[config.mk]
export PLATFORM = ihp-sg13g2
export DESIGN_NAME = toy_sequencer
export DESIGN_NICKNAME = d
export VERILOG_FILES = /design/src/rtl/toy_sequencer.sv
export SDC_FILE = /design/constraint.sdc
export NUM_CORES = 1
export LEC_CHECK = 0
export ABC_CLOCK_PERIOD_IN_PS = 1700
export BUFFER_PORTS_ARGS = -buffer_cell sg13g2_buf_4
export CORE_MARGIN = 20
export CORE_UTILIZATION = 45
export CTS_BUF_LIST = sg13g2_buf_4 sg13g2_buf_8 sg13g2_buf_16
export DETAILED_ROUTE_END_ITERATION = 8
export HOLD_SLACK_MARGIN = 0.15
export PLACE_DENSITY = 0.68
export SETUP_SLACK_MARGIN = 0.3
export SYNTH_ARGS = -nofsm -noshare
export SYNTH_HDL_FRONTEND = slang
export SYNTH_SLANG_ARGS = --single-unit
[constraint.sdc]
create_clock -name clk -period 1.7 [get_ports clk]
set_input_delay 0.085 -clock clk [delete_from_list [all_inputs] [get_ports clk]]
set_output_delay 0.085 -clock clk [all_outputs]
set_load 0.01 [all_outputs]
[src/rtl/toy_sequencer.sv]
// Multi-cycle sequencer for the toy accumulator CPU.
// It steps each instruction through FETCH, DECODE, MEM and WB.
// Datapath strobes are decoded combinationally from the current state, the
// opcode, the flags and mem_ready.
// Any memory wait that runs too long, or an illegal opcode, parks the core in
// HALT until reset.
module toy_sequencer #(
  parameter int TIMEOUT = 16,
  parameter int CNT_W   = 16
) (
  input  logic             clk,
  input  logic             rst,
  input  logic [3:0]       opcode,
  input  logic             carry,
  input  logic             zero,
  input  logic             mem_ready,
  output logic             imem_req,
  output logic             dmem_rd,
  output logic             dmem_wr,
  output logic             ir_load,
  output logic             wr_a,
  output logic             wr_t,
  output logic             pc_inc,
  output logic             pc_load,
  output logic             halted,
  output logic [1:0]       err_code,
  output logic [2:0]       state,
  output logic [CNT_W-1:0] instret
);

  // Wide enough to hold TIMEOUT-1, which is the last value reached before a timeout.
  localparam int WAIT_W = $clog2(TIMEOUT);

  typedef enum logic [2:0] {
    S_FETCH  = 3'd0,
    S_DECODE = 3'd1,
    S_MEM    = 3'd2,
    S_WB     = 3'd3,
    S_HALT   = 3'd7
  } state_e;

  localparam logic [1:0] ERR_NONE    = 2'b00;
  localparam logic [1:0] ERR_ILLEGAL = 2'b01;
  localparam logic [1:0] ERR_TIMEOUT = 2'b10;

  state_e            state_q, state_d;
  logic [WAIT_W-1:0] wait_cnt_q, wait_cnt_d;
  logic [1:0]        err_q, err_d;
  logic [CNT_W-1:0]  instret_q;

  logic is_jmp, is_bcc, is_bne, is_read, is_write, is_wb_only, is_tat;
  logic timeout_hit;

  // Opcode classes. The opcode is held stable from DECODE until the next IR load,
  // so this classification is valid in DECODE, MEM and WB.
  always_comb begin
    is_jmp     = (opcode == 4'b0000);
    is_bcc     = (opcode == 4'b1010);
    is_bne     = (opcode == 4'b1011);
    is_tat     = (opcode == 4'b0101);
    is_wb_only = (opcode == 4'b0100) || is_tat;
    is_write   = (opcode == 4'b1101) || (opcode == 4'b1111);
    unique case (opcode)
      4'b0001, 4'b0010, 4'b0011, 4'b0110,
      4'b1000, 4'b1001, 4'b1100, 4'b1110: is_read = 1'b1;
      default:                            is_read = 1'b0;
    endcase
  end

  assign timeout_hit = (wait_cnt_q == WAIT_W'(TIMEOUT - 1));

  // Next-state logic and strobe decode.
  always_comb begin
    state_d    = state_q;
    err_d      = err_q;
    wait_cnt_d = wait_cnt_q;
    imem_req   = 1'b0;
    dmem_rd    = 1'b0;
    dmem_wr    = 1'b0;
    ir_load    = 1'b0;
    wr_a       = 1'b0;
    wr_t       = 1'b0;
    pc_inc     = 1'b0;
    pc_load    = 1'b0;

    unique case (state_q)
      S_FETCH: begin
        imem_req = 1'b1;
        if (mem_ready) begin
          ir_load = 1'b1;
          state_d = S_DECODE;
        end else if (timeout_hit) begin
          state_d = S_HALT;
          err_d   = ERR_TIMEOUT;
        end else begin
          wait_cnt_d = wait_cnt_q + WAIT_W'(1);
        end
      end

      S_DECODE: begin
        if (is_jmp) begin
          pc_load = 1'b1;
          state_d = S_FETCH;
        end else if (is_bcc || is_bne) begin
          // A branch is taken when its flag is clear. A branch that is not taken falls through.
          if (is_bcc ? !carry : !zero) pc_load = 1'b1;
          else                         pc_inc  = 1'b1;
          state_d = S_FETCH;
        end else if (is_read || is_write) begin
          state_d = S_MEM;
        end else if (is_wb_only) begin
          state_d = S_WB;
        end else begin
          // Only 0111 reaches this branch. It halts without a PC strobe.
          state_d = S_HALT;
          err_d   = ERR_ILLEGAL;
        end
      end

      S_MEM: begin
        dmem_rd = is_read;
        dmem_wr = !is_read;
        if (mem_ready) begin
          if (is_read) begin
            state_d = S_WB;
          end else begin
            pc_inc  = 1'b1;
            state_d = S_FETCH;
          end
        end else if (timeout_hit) begin
          state_d = S_HALT;
          err_d   = ERR_TIMEOUT;
        end else begin
          wait_cnt_d = wait_cnt_q + WAIT_W'(1);
        end
      end

      S_WB: begin
        wr_t    = is_tat;
        wr_a    = !is_tat;
        pc_inc  = 1'b1;
        state_d = S_FETCH;
      end

      S_HALT: begin
        state_d = S_HALT;
      end

      default: begin
        state_d = S_FETCH;
      end
    endcase

    // The wait counter measures a single stay in one state.
    if (state_d != state_q) wait_cnt_d = '0;
  end

  // State, error, wait-counter and retirement registers with synchronous reset.
  always_ff @(posedge clk) begin
    if (rst) begin
      state_q    <= S_FETCH;
      wait_cnt_q <= '0;
      err_q      <= ERR_NONE;
      instret_q  <= '0;
    end else begin
      state_q    <= state_d;
      wait_cnt_q <= wait_cnt_d;
      err_q      <= err_d;
      instret_q  <= instret_q + CNT_W'(pc_inc | pc_load);
    end
  end

  assign state    = state_q;
  assign halted   = (state_q == S_HALT);
  assign err_code = err_q;
  assign instret  = instret_q;

endmodule

==> results of run 1 <==
==> cell usage after synthesis, types with 7 or more instances <==
master,n
sg13g2_nor2_1,12
sg13g2_a21oi_1,13
sg13g2_buf_1,7
sg13g2_nand3_1,15
sg13g2_nor2b_1,7
sg13g2_dfrbpq_1,25
sg13g2_nand2_1,11
sg13g2_inv_1,10
sg13g2_o21ai_1,23
sg13g2_nor3_1,10
sg13g2_nand4_1,12
==> timing repair <==
item                                    in CTS  in global routing
pin swaps                                    0                  6
endpoints found under the hold margin        1                  0
resized for setup                            2                  6
endpoints found under the setup margin       7                 19
hold buffers                                 1                  0
setup buffers                                0                 20
==> sequential cells by signal, indices dropped and copies added (netlist names) <==
name        count
instret        16
wait_cnt_q      4
state           3
err_code        2
==> cells by family after synthesis <==
family | share of synthesized area (%)
and+or+nand+nor | 33.0
AOI/OAI and AO/OA | 16.8
DFF | 40.9
buffers and inverters | 5.88
xor gates and xnor gates | 1.94
muxes | 1.21
other | 0.242
==> worst min-delay path, stage by stage <==
cell and delay, ps:
sg13g2_buf_4 90, sg13g2_nor3_2 60, sg13g2_o21ai_1 100, sg13g2_nor3_1 30
==> how the worst min path moves through the flow <==
stage,from,to
after detailed placement,err_code[0],err_code[0]
final,mem_ready,wait_cnt_q[0]
after CTS,mem_ready,state[1]
after global placement,err_code[1],err_code[1]
after global routing,mem_ready,wait_cnt_q[0]
after floorplan,rst,instret[15]
==> through the flow <==
stage | total power, uW | worst slack, ps | instances
after floorplan | 904 | 323 | 226
after global placement | 958 | 240 | 265
after detailed placement | 958 | 243 | 265
after CTS | 1200 | 260 | 274
after global routing | 1250 | 279 | 294
final | 1200 | 326 | 294
==> routing by layer <==
| metal | vias up | part of all wire (%) | wire [um] | GRT usage (%) |
|---|---|---|---|---|
| Metal3 | 8 | 47 | 2870 | 9.76 |
| Metal1 | 912 | - | - | - |
| Metal4 | 0 | 0.64 | 39 | 0 |
| Metal5 | - | 0 | 0 | 0 |
| Metal2 | 743 | 52 | 3200 | 13.6 |
==> power by group through the flow <==
stage	Combinational, uW	Sequential [uW]	Clock [uW]
2_1_floorplan	81.6	823	0
3_3_place_gp	134	825	0
3_5_place_dp	134	825	0
4_1_cts	136	813	252
5_1_grt	157	814	282
6_report	141	815	244
==> area by class of cell <==
class	count	area share, %
Clock buffer	5	1.83
Clock inverter	3	0.411
Inverter	10	1.37
Multi-Input combinational cell	155	40.2
Sequential cell	25	31.1
Tie cell	25	4.57
Timing Repair Buffer	71	20.6
==> results.md, run 1 <==
Synth:
- After synthesis the cells add up to 2990 sq um.
- The cell count after synthesis is 202.
- The post-synthesis average cell area is 14.8 sq um.
- The fraction of post-synthesis cell area in the top cell type by area is 40.9%.
- The post-synthesis sequential area ratio is 40.9%.
- In the synthesized netlist the dominant register cell turns out to be sg13g2_dfrbpq_1.
- Sorting the synthesized cells by area gives the leading types as sg13g2_dfrbpq_1, sg13g2_o21ai_1, sg13g2_nand3_1.
- The distinct cell type count of the synthesized netlist is 30.
- The cell type contributing the most total cell area after synthesis is sg13g2_dfrbpq_1.
- The flip-flop and latch count after synthesis is 25.
- The count of synthesis-stage warnings from yosys is 1.

Flow run:
- Across the run, the number of max-cap violations was 0.

Clock network:
- The H-tree level count is 2.
- In this run the deepest clock path goes through 2 buffers.
- The clock-pin slew on the worst setup and hold paths is 50 ps.
- TritonCTS built the clock tree.
- The clock root buffer master is sg13g2_buf_4.
- The count of clock tree sinks is 25.
- The clock latency on the worst-skew pair is 200 ps.
- Clock tree synthesis inserted a total of 5 buffers.

Power and ir drop:
- Of the total power, the share spent switching nets is 18.2%.
- The sequential cell fraction of total power is 67.9%.
- The analysis attributes to net switching a power of 218 uW.
- The internal power of the cells totals 981 uW.
- Of the total power, combinational logic draws 11.8%.
- The leakage power figure is 0.155 uW.
- The peak supply drop is 0.00606 V.
- The power per cell area is 302 nW/um^2.
- Per report_power, the clock group accounts for 20.3% of the total.

Critical path:
- The number of buffers and inverters on the critical path is 0.
- For this design, the slowest cell found on the critical path is sg13g2_dfrbpq_2.
- The cell repeated most along the worst path is sg13g2_and4_1.
- Setup slack on the worst reg-to-reg path comes out at 330 ps.
- In this design, the stage delay of the slowest critical-path cell is 210 ps.
- The type of element capturing the critical path is a register.
- The worst-path maximum fanout is 6.
- The critical path goes through and4_1 -> and3_2 -> and4_1 -> and3_1 -> and4_1 -> mux2_1.
- The end of the worst register-to-register path is instret[15].
- The family with the most delay on the worst path is simple AND/OR/NAND/NOR gates.
- The number of cells traversed by the worst register-to-register path is 6.
- In this run the worst setup path begins at instret[2].
- The end of the critical path is instret[15].
- STA puts the critical path data required time at 1790 ps.
- The startpoint identified for the worst register-to-register timing path is instret[2].
- Data on the critical path arrives at its endpoint at 1460 ps.
- STA classifies the critical path startpoint as a register.
- The critical path in this run is classified as reg -> reg.
- The logic depth of the worst path, buffers included is 6.

Drt:
- The routed length per instance is 20.8 um.
- The number of DRC markers after the initial detailed-route iteration is 61.
- After detailed routing, the number of remaining DRC violations is 0.
- The first TritonRoute pass finished after 4 iterations.
- The count of nets left with antenna violations once routing finished came out at 0.
- The wire length reported by the detailed router is 6.10 mm.
- The vias after detailed routing is 1,663.
- The average via count per standard cell is 5.66.

Layout:
- The sequential cells in the finished layout cover a total of 1230 sq um.
- In the layout the commonest cells are sg13g2_buf_4, sg13g2_buf_1, sg13g2_tiehi.
- The end-of-flow core utilization is 64.8%.
- The layout overhead on the synthesized area is 32.7%.
- The filler cells instantiated in the layout total 338.
- The library cell used most frequently in the layout, excluding fill and tap cells, is sg13g2_buf_4.
- The fraction of final layout cells with drive strength greater than 1 is 22.1%.
- The cell area after layout is 3970 sq um.
- The combined area of the multi-input logic cells is 1600 sq um.
- The net count of the finished layout is 302.
- The repair_antennas step left the layout with diodes totalling 0.

STA:
- The number of max-slew violations in the final report is 0.
- The worst path needs 1370 ps of the cycle, external delays included.
- After routing, the total negative slack on setup checks comes to 0 ps.
- The max-fanout violation count is 0.
- The achievable frequency is 728 MHz.
- The final hold violation count is 0.
- The number of endpoints failing setup at the final stage is 0.
- For the pin with the worst max-slew slack, the measured transition is 300 ps.
- On the final layout, the worst hold slack is 201 ps.
- Setup repair after global routing could not meet its margin everywhere.
- The maximum clock skew at final layout is 3.48 ps.
- Measured against its own limit, the worst slew margin works out to 88.0%.
- In the finished design, the share of the clock period the worst path needs comes to 80.8%.

Global route:
- The number of antenna violations at the first check in global routing is 0.
- The overall routing resource usage is 5.74%.
- The total grt overflow is 0.
- The via count of the first global-routing pass is 1,625.
- The first global-routing pass estimated 9.44 mm of wire.
- Entering global routing, the biggest net connects 9 pins.

Min path:
- The worst hold-check path type is in -> reg.
- Along the worst hold path, the cell count comes to 4.

Die:
- The initial utilization of the core area, before any placement, comes to 48.8%.
- The row count is 20.
- For this floorplan the total number of well-tap instances is 0.
- The die covers 14,800 sq um.
- From left edge to right edge, the die measures 122 um.
- The die span in y is 122 um.
- During I/O placement, the number of pins put on the boundary was 39.
- The core region is 6130 sq um.

Placed design:
- The port buffer count is 38.
- The final HPWL from detailed placement is 4.69 mm.
- Once placement finished, the instance area stood at 3690 sq um.
- The congestion estimate from routability-driven global placement came to 0.472.

Outcome:
- The flow ran to the end, and the final reports show no timing, DRC or antenna violations.
No activity file was read; power rests on OpenSTA's default activity.
==> run 2: changes to the inputs <==
--- a/config.mk
+++ b/config.mk
@@ -5,7 +5,7 @@
 export SDC_FILE = /design/constraint.sdc
 export NUM_CORES = 1
 export LEC_CHECK = 0
-export ABC_CLOCK_PERIOD_IN_PS = 1700
+export ABC_CLOCK_PERIOD_IN_PS = 1300
 export BUFFER_PORTS_ARGS = -buffer_cell sg13g2_buf_4
 export CORE_MARGIN = 20
 export CORE_UTILIZATION = 45
==> constraint.sdc (replaced) <==
create_clock -name clk -period 1.3 [get_ports clk]
set_input_delay 0.065 -clock clk [delete_from_list [all_inputs] [get_ports clk]]
set_output_delay 0.065 -clock clk [all_outputs]
set_load 0.01 [all_outputs]
==> results.md, run 2 (same netlist as run 1, synthesis figures left out) <==
Clock network:
- The clock latency on the worst-skew pair is 200 ps (about the same).
- The count of clock tree sinks is 25 (unchanged).
- The H-tree level count came to 2 (unchanged).
- The maximum buffer depth of the clock tree is 2 (unchanged).
- The clock-pin slew on the worst setup and hold paths came to 50 ps (about the same).
- The clock root buffer master is sg13g2_buf_4.
- The CTS tree is done.
- The number of buffers created by CTS is 5 (unchanged).

Flow run:
- The number of violations of the max-capacitance limit was 0 (unchanged).

Die:
- The count of boundary I/O pins came to 39 (unchanged).
- The total die area is 14,800 sq um (unchanged).
- The die span in y was 122 um (unchanged).
- The horizontal die dimension is 122 um (unchanged).
- The tapcell count is 0 (unchanged).
- The placeable core area is 6130 sq um (unchanged).
- The row count came to 20 (unchanged).
- The initial core utilization was 48.8% (unchanged).

Layout:
- The number of flip-flops in the largest register came to 16 (unchanged).
- The most common cell after layout, fill and taps aside is sg13g2_buf_4.
- The fraction of final layout cells with drive strength greater than 1 is 29.4% (+7.3 points).
- The cell area after layout is 4320 sq um (+8.7%).
- The top cell types in the final layout, fill and taps aside, are sg13g2_buf_4, sg13g2_buf_1, sg13g2_tiehi.
- The combined area of the multi-input logic cells is 1680 sq um (+5.1%).
- The layout overhead on the synthesized area is 44.3%.
- The final net count is 321 (+6.3%).
- The total inserted antenna cells is 0 (unchanged).
- The area taken by flip-flops and latches was 1240 sq um (+0.29%).
- The number of filler instances in the final layout is 313 (-7.4%).

STA:
- The number of endpoints failing setup at the final stage is 0 (unchanged).
- The transition time of the tightest slew-check pin was 242 ps (-58.1 ps).
- The remaining max-slew budget at the tightest pin is 90.4% (+2.3 points).
- Setup repair after global routing could not meet its margin everywhere.
- The fraction of the cycle the final worst path needs is 93.7% (+13 points).
- The summed negative setup slack over all endpoints is 0 ps (unchanged).
- The minimum setup slack in the final design is 82.3 ps (-244 ps).
- The achievable frequency is 821 MHz (+13%).
- The final hold violation count was 0 (unchanged).
- The final critical path time including I/O delays and setup came to 1220 ps (-156 ps).
- The maximum clock skew at final layout is 5.05 ps (+1.56 ps).
- The max-fanout violation count is 0 (unchanged).
- The number of max-slew violations in the final report is 0 (unchanged).

Critical path:
- The critical path data arrival time came to 1290 ps (-170 ps).
- The critical path data required time is 1380 ps (-410 ps).
- The critical path launch point type is a register.
- The slowest cell on the critical path is sg13g2_dfrbpq_2.
- The worst-path maximum fanout is 4 (-2).
- The signal on the critical path passes through nor2_2 -> nand3_1 -> a21o_1 -> inv_2 -> a221oi_1 -> buf_8 -> buf_2 -> or3_2 -> a21oi_2.
- The category of the critical setup timing path is reg -> reg.
- The critical path's largest stage delay is 200 ps (about the same).
- STA classifies the critical path endpoint as a register.

Placed design:
- The port buffer count is 38 (unchanged).
- The final estimated routing congestion in global placement came to 0.464 (-1.7%).
- The post-placement setup slack is 32.4 ps (-211 ps).
- The final HPWL from detailed placement is 5.16 mm (+9.8%).
- The total cell area at the placement stage was 3870 sq um (+4.7%).

Global route:
- The first-pass GRT wire length is 10.8 mm (+15%).
- The overall routing resource usage is 6.51% (+0.76 points).
- The pin count of the biggest net entering global routing came to 9 (unchanged).
- The number of antenna violations at the first check in global routing is 0 (unchanged).
- The total grt overflow came to 0 (unchanged).
- The via count of the first global-routing pass is 1,736 (+6.8%).

Drt:
- The average via count per standard cell is 5.69 (+0.59%).
- The number of DRC markers after the initial detailed-route iteration is 76 (+25%).
- The count of unresolved DRC violations after routing is 0 (unchanged).
- The vias after detailed routing is 1,781 (+7.1%).
- The number of nets with antenna violations after detailed routing came to 0 (unchanged).
- The routed length on Metal4 came to 160 um (+310%).
- The number of iterations in the first detailed-routing pass came to 4 (unchanged).
- The top layer reached by signal wires is Metal4.
- The wire length reported by the detailed router is 6.84 mm (+12%).
- The Metal2 layer wirelength in the final routing is 3.72 mm (+16%).
- The routed length per instance is 21.8 um (+5.2%).
- The amount of wire on Metal3 after detailed routing is 2.96 mm (+3.4%).

Power and ir drop:
- The leakage power figure is 0.141 uW (-9.1%).
- The peak supply drop is 0.00572 V (-5.6%).
- The power per cell area is 375 nW/um^2 (+24%).

Outcome:
- The run finished with clean final reports.

Min path:
- The path class of the tightest hold or removal check is in -> reg.
==> run 2: cell types whose count changed in the layout (fill, tap and decap cells not counted), sizes merged <==
cell	before	now
buf	75	94
==> run 2: metal layers <==
metal	GRT usage (%)	vias to the layer above
Metal2	16.9	789
Metal4	0	0
Metal3	9.93	41
Metal5	0	-
Metal1	-	951
==> run 2: critical path, delay by kind of cell (launching register included) <==
kind / cells / cell delay (ps)
AND/OR/NAND/NOR: 3 / 340
AO/OA/AOI/OAI: 3 / 310
buffers and inverters: 3 / 240
flip-flops: 1 / 200
==> run 2: final timing paths <==
kind                             startpoint          end  slack [ps]  depth (start not counted)
worst min register to register  err_code[1]  err_code[1]         310                          2
worst max register to register     state[2]  instret[12]          80                          9
worst min-delay path                    rst  err_code[1]         170                          3
worst max-delay path               state[2]  instret[12]          80                          9
==> run 2: cell type report <==
class	instances	area share [%]
Timing Repair Buffer	90	24.9
Sequential cell	25	28.6
Clock inverter	3	0.378
Clock buffer	5	1.68
Inverter	10	1.30
Tie cell	25	4.20
Multi-Input combinational cell	155	38.8
==> run 2: repair_timing <==
item / CTS / global route
gates resized for setup: 15 / 11
pin swaps: 21 / 14
hold endpoints to repair: 1 / 0
endpoints found under the setup margin: 30 / 32
setup buffers: 18 / 8
hold buffers: 1 / 0
==> run 2: metrics by stage <==
| step | utilization [%] | instances | hold slack, ps | power, uW |
|---|---|---|---|---|
| finish | 70.4 | 313 | 169 | 1620 |
| detailed placement | 63.0 | 278 | 309 | 1270 |
| floorplan | - | 226 | 215 | 1200 |
| CTS | 68.7 | 305 | 164 | 1620 |
| global route | 70.4 | 313 | 182 | 1680 |
| global placement | 63.0 | 278 | 301 | 1260 |
==> run 2: report_power, final <==
group,switching [uW],internal (uW)
Sequential,9.70,1050
Combinational,122,110
Clock,172,149
==> run 3: changes to the inputs <==
--- a/config.mk
+++ b/config.mk
@@ -5,6 +5,7 @@
 export SDC_FILE = /design/constraint.sdc
 export NUM_CORES = 1
 export LEC_CHECK = 0
+export ABC_AREA = 1
 export ABC_CLOCK_PERIOD_IN_PS = 1300
 export BUFFER_PORTS_ARGS = -buffer_cell sg13g2_buf_4
 export CORE_MARGIN = 20
@@ -12,7 +13,7 @@
 export CTS_BUF_LIST = sg13g2_buf_4 sg13g2_buf_8 sg13g2_buf_16
 export DETAILED_ROUTE_END_ITERATION = 8
 export HOLD_SLACK_MARGIN = 0.15
-export PLACE_DENSITY = 0.68
+export PLACE_DENSITY = 0.69
 export SETUP_SLACK_MARGIN = 0.3
 export SYNTH_ARGS = -nofsm -noshare
 export SYNTH_HDL_FRONTEND = slang
==> results.md, run 3 <==
Clock network:
- The H-tree level count was 2 (unchanged).
- The clock latency on the worst-skew pair is 190 ps (about the same).
- The maximum buffer depth of the clock tree was 2 (unchanged).
- CTS placed an instance of sg13g2_buf_4 at the clock tree root.
- TritonCTS built the clock tree.
- The clock-pin slew on the worst setup and hold paths was 50 ps (about the same).
- The number of buffers created by CTS is 5 (unchanged).
- The count of clock tree sinks was 25 (unchanged).

Layout:
- The number of filler instances in the final layout is 128 (-59%).
- The number of flip-flops in the largest register is 16 (unchanged).
- The most common cell after layout, fill and taps aside is sg13g2_buf_1.
- The final net count is 398 (+24%).
- The end-of-flow core utilization came to 92.1% (+22 points).
- Relative to the synthesized area, the layout overhead comes to 92.0%.
- The area taken by flip-flops and latches is 1230 sq um (-0.59%).
- The total inserted antenna cells was 0 (unchanged).
- The library cells used most frequently in the layout, excluding fill and tap cells, are sg13g2_buf_1, sg13g2_buf_4, sg13g2_buf_2.
- The cell area after layout is 4990 sq um (+15%).
- The fraction of final layout cells with drive strength greater than 1 was 42.1% (+13 points).
- The combined area of the multi-input logic cells is 1400 sq um (-17%).
- The count of non-filler cells in the finished layout is 390 (+25%).

Die:
- The tapcell count was 0 (unchanged).
- The initial core utilization is 48.0% (-0.84 points).
- The count of boundary I/O pins is 39 (unchanged).
- The die span in y is 116 um (-4.6%).
- The placeable core area is 5410 sq um (-12%).
- The horizontal die dimension is 116 um (-4.6%).
- The total die area came to 13,400 sq um (-9.0%).
- The row count is 19 (-5.0%).

STA:
- Setup repair after global routing could not meet its margin everywhere.
- The remaining max-slew budget at the tightest pin is 90.1% (-0.25 points).
- The fraction of the cycle the final worst path needs was 154% (+60 points).
- The maximum clock skew at final layout is 3.45 ps (-1.60 ps).
- The final hold violation count is 0 (unchanged).
- The worst hold margin is 327 ps (+158 ps).
- The transition time of the tightest slew-check pin is 248 ps (+6.35 ps).
- The number of endpoints failing setup at the final stage came to 26 (+26).
- The number of max-slew violations in the final report is 0 (unchanged).
- The final critical path time including I/O delays and setup is 2000 ps (+782 ps).
- The achievable frequency is 500 MHz (-39%).
- The max-fanout violation count came to 0 (unchanged).
- The summed negative setup slack over all endpoints is -13,270 ps (-13,270 ps).
- The minimum setup slack in the final design is -699 ps (-782 ps).

Power and ir drop:
- The relative contribution of combinational cells to total power came to 27.3% (+13 points).
- The leakage power figure came to 0.0859 uW (-39%).
- The share of total power consumed by net switching is 22.6% (+3.7 points).
- The peak supply drop is 0.00410 V (-28%).
- The sequential cell fraction of total power is 56.2% (-9.6 points).
- The internal power is 1490 uW (+13%).
- The portion of total power attributed to the clock network came to 16.5% (-3.4 points).
- The reported net switching power is 434 uW (+43%).
- The power per cell area was 386 nW/um^2 (+3.1%).

Synth:
- The most instantiated flip-flop cell in the synthesis netlist is sg13g2_dfrbpq_1.
- The post-synthesis sequential area ratio is 47.2% (+6.3 points).
- Summed over all instances, the cell type with the most area after synthesis is sg13g2_dfrbpq_1.
- Yosys attributes the largest share of cell area to sg13g2_dfrbpq_1, sg13g2_nor2_1, sg13g2_nor3_1.
- The distinct cell type count of the synthesized netlist is 29 (-3.3%).
- The fraction of post-synthesis cell area in the top cell type by area came to 47.2% (+6.3 points).
- The post-synthesis average cell area is 13.9 sq um (-6.3%).
- The total standard cell area after synthesis is 2600 sq um (-13%).
- Sorting the synthesized cells by how often they occur yields sg13g2_nor2_1, sg13g2_inv_1, sg13g2_dfrbpq_1.
- The flip-flop and latch count after synthesis was 25 (unchanged).
- The most instantiated library cell after synthesis is sg13g2_nor2_1.
- The cell count after synthesis is 187 (-7.4%).
- The count of synthesis-stage warnings from yosys is 1 (unchanged).

Critical path:
- The worst setup path is of the reg -> reg kind.
- The slowest cell on the critical path is sg13g2_dfrbpq_2.
- The worst setup path is captured at a register.
- The critical path goes through inv_8 -> nand3_1 -> nor2_2 -> nor2b_2 -> nor2_2 -> nand3_1 -> buf_1 -> buf_1 -> buf_1 -> buf_2 -> buf_8 -> buf_8 -> buf_8 -> buf_8 -> buf_2 -> buf_2 -> buf_2 -> buf_2 -> nand2_2 -> inv_2 -> nand2_2 -> inv_2 -> nor2_2 -> nor3_2.
- The worst-path maximum fanout came to 3 (-1).
- The critical path data required time is 1360 ps (-20 ps).
- The critical path data arrival time came to 2060 ps (+770 ps).
- The critical path's largest stage delay is 220 ps (+20 ps).
- The worst reg-to-reg setup slack is -700 ps (-780 ps).
- The worst setup path is launched from a register.
- The cell repeated most along the worst path is sg13g2_buf_2.

Drt:
- The number of nets with antenna violations after detailed routing is 0 (unchanged).
- The top layer reached by signal wires is Metal4.
- The routed length on Metal4 is 1.19 mm (+640%).
- The vias after detailed routing was 2,165 (+22%).
- The Metal2 layer wirelength in the final routing was 5.08 mm (+37%).
- The routed length per instance is 25.0 um (+15%).
- The number of DRC markers after the initial detailed-route iteration was 209 (+180%).
- The average via count per standard cell was 5.55 (-2.4%).
- The wire length reported by the detailed router is 9.77 mm (+43%).
- The number of iterations in the first detailed-routing pass is 4 (unchanged).
- The amount of wire on Metal3 after detailed routing came to 3.50 mm (+18%).
- The count of unresolved DRC violations after routing is 0 (unchanged).

Placed design:
- The port buffer count came to 38 (unchanged).
- The final estimated routing congestion in global placement is 0.542 (+17%).
- The total cell area at the placement stage is 3780 sq um (-2.2%).
- The final HPWL from detailed placement was 5.02 mm (-2.7%).
- The number of cells after detailed placement is 311 (+12%).

Outcome:
- The flow ran to the end, but the final reports show violations.
- The checks that failed: negative setup slack.

Global route:
- The via count of the first global-routing pass is 1,960 (+13%).
- The overall routing resource usage was 8.23% (+1.7 points).
- The pin count of the biggest net entering global routing is 9 (unchanged).
- The total grt overflow is 0 (unchanged).
- The first-pass GRT wire length was 12.5 mm (+16%).
- The number of antenna violations at the first check in global routing is 0 (unchanged).

Min path:
- The worst hold-check path type is reg -> reg.

Flow run:
- The number of violations of the max-capacitance limit is 0 (unchanged).
run 3: cell types whose count changed in the layout (fill, tap and decap cells not counted), moves of 11 or more:
cell / previous run / this run
sg13g2_buf_8: 5 / 19
sg13g2_nor3_2: 5 / 22
sg13g2_o21ai_1: 23 / 3
sg13g2_buf_2: 7 / 29
sg13g2_inv_2: 1 / 12
sg13g2_nor2_2: 1 / 19
sg13g2_buf_1: 37 / 94
run 3: final timing paths:
check	end	start	depth (start not counted)
setup / recovery	instret[2]	state[1]	24
hold / removal	instret[3]	instret[3]	2
setup reg to reg	instret[2]	state[1]	24
hold reg to reg	instret[3]	instret[3]	2
run 3: cell type report:
cell class,instances,share of cell area [%]
inverters,32,4.51
flip-flops and latches,25,24.7
clock inverters,3,0.328
repair buffers,174,37.3
multi-input cells,126,28.1
clock buffers,5,1.46
tie cells,25,3.64
run 3: power by group through the flow:
stage,combinational (uW),clock (uW),sequential (uW)
after floorplan,119,0,1100
after global placement,266,0,1090
after detailed placement,273,0,1090
after CTS,375,322,1080
after global routing,557,352,1080
final,525,318,1080
run 3: routing by layer:
metal	GRT usage [%]	vias to the layer above
Metal3	10.8	160
Metal4	0.841	0
Metal5	0	-
Metal2	23.0	1004
Metal1	-	1001
run 3: stage by stage:
step                      power [uW]  setup slack (ps)
after detailed placement        1370              -559
after CTS                       1780              -500
after global placement          1360              -444
final                           1930              -699
after floorplan                 1220              -563
after global routing            1990              -850
run 3: cells by family (layout without fill, tap and decap cells):
| family | after synthesis | in the layout | synth area share [%] |
|---|---|---|---|
| compound gates | 13 | 13 | 5.17 |
| flops | 25 | 25 | 47.2 |
| xor+xnor | 2 | 2 | 1.12 |
| simple gates | 111 | 111 | 37.6 |
| other cells | 1 | 25 | 0.280 |
| buf+inv | 35 | 214 | 8.67 |
run 3: repair_timing:
| action | in CTS | in global routing |
|---|---|---|
| setup buffers | 51 | 19 |
| endpoints found under the hold margin | 5 | 0 |
| resized for setup | 61 | 56 |
| pin swaps | 13 | 17 |
| hold buffers | 1 | 0 |
| endpoints found under the setup margin | 33 | 34 |
run 3: worst max-delay path, delay by kind of cell (launching register included):
kind	cells	cell delay, ps
simple gates	9	680
buf+inv	15	960
flops	1	220
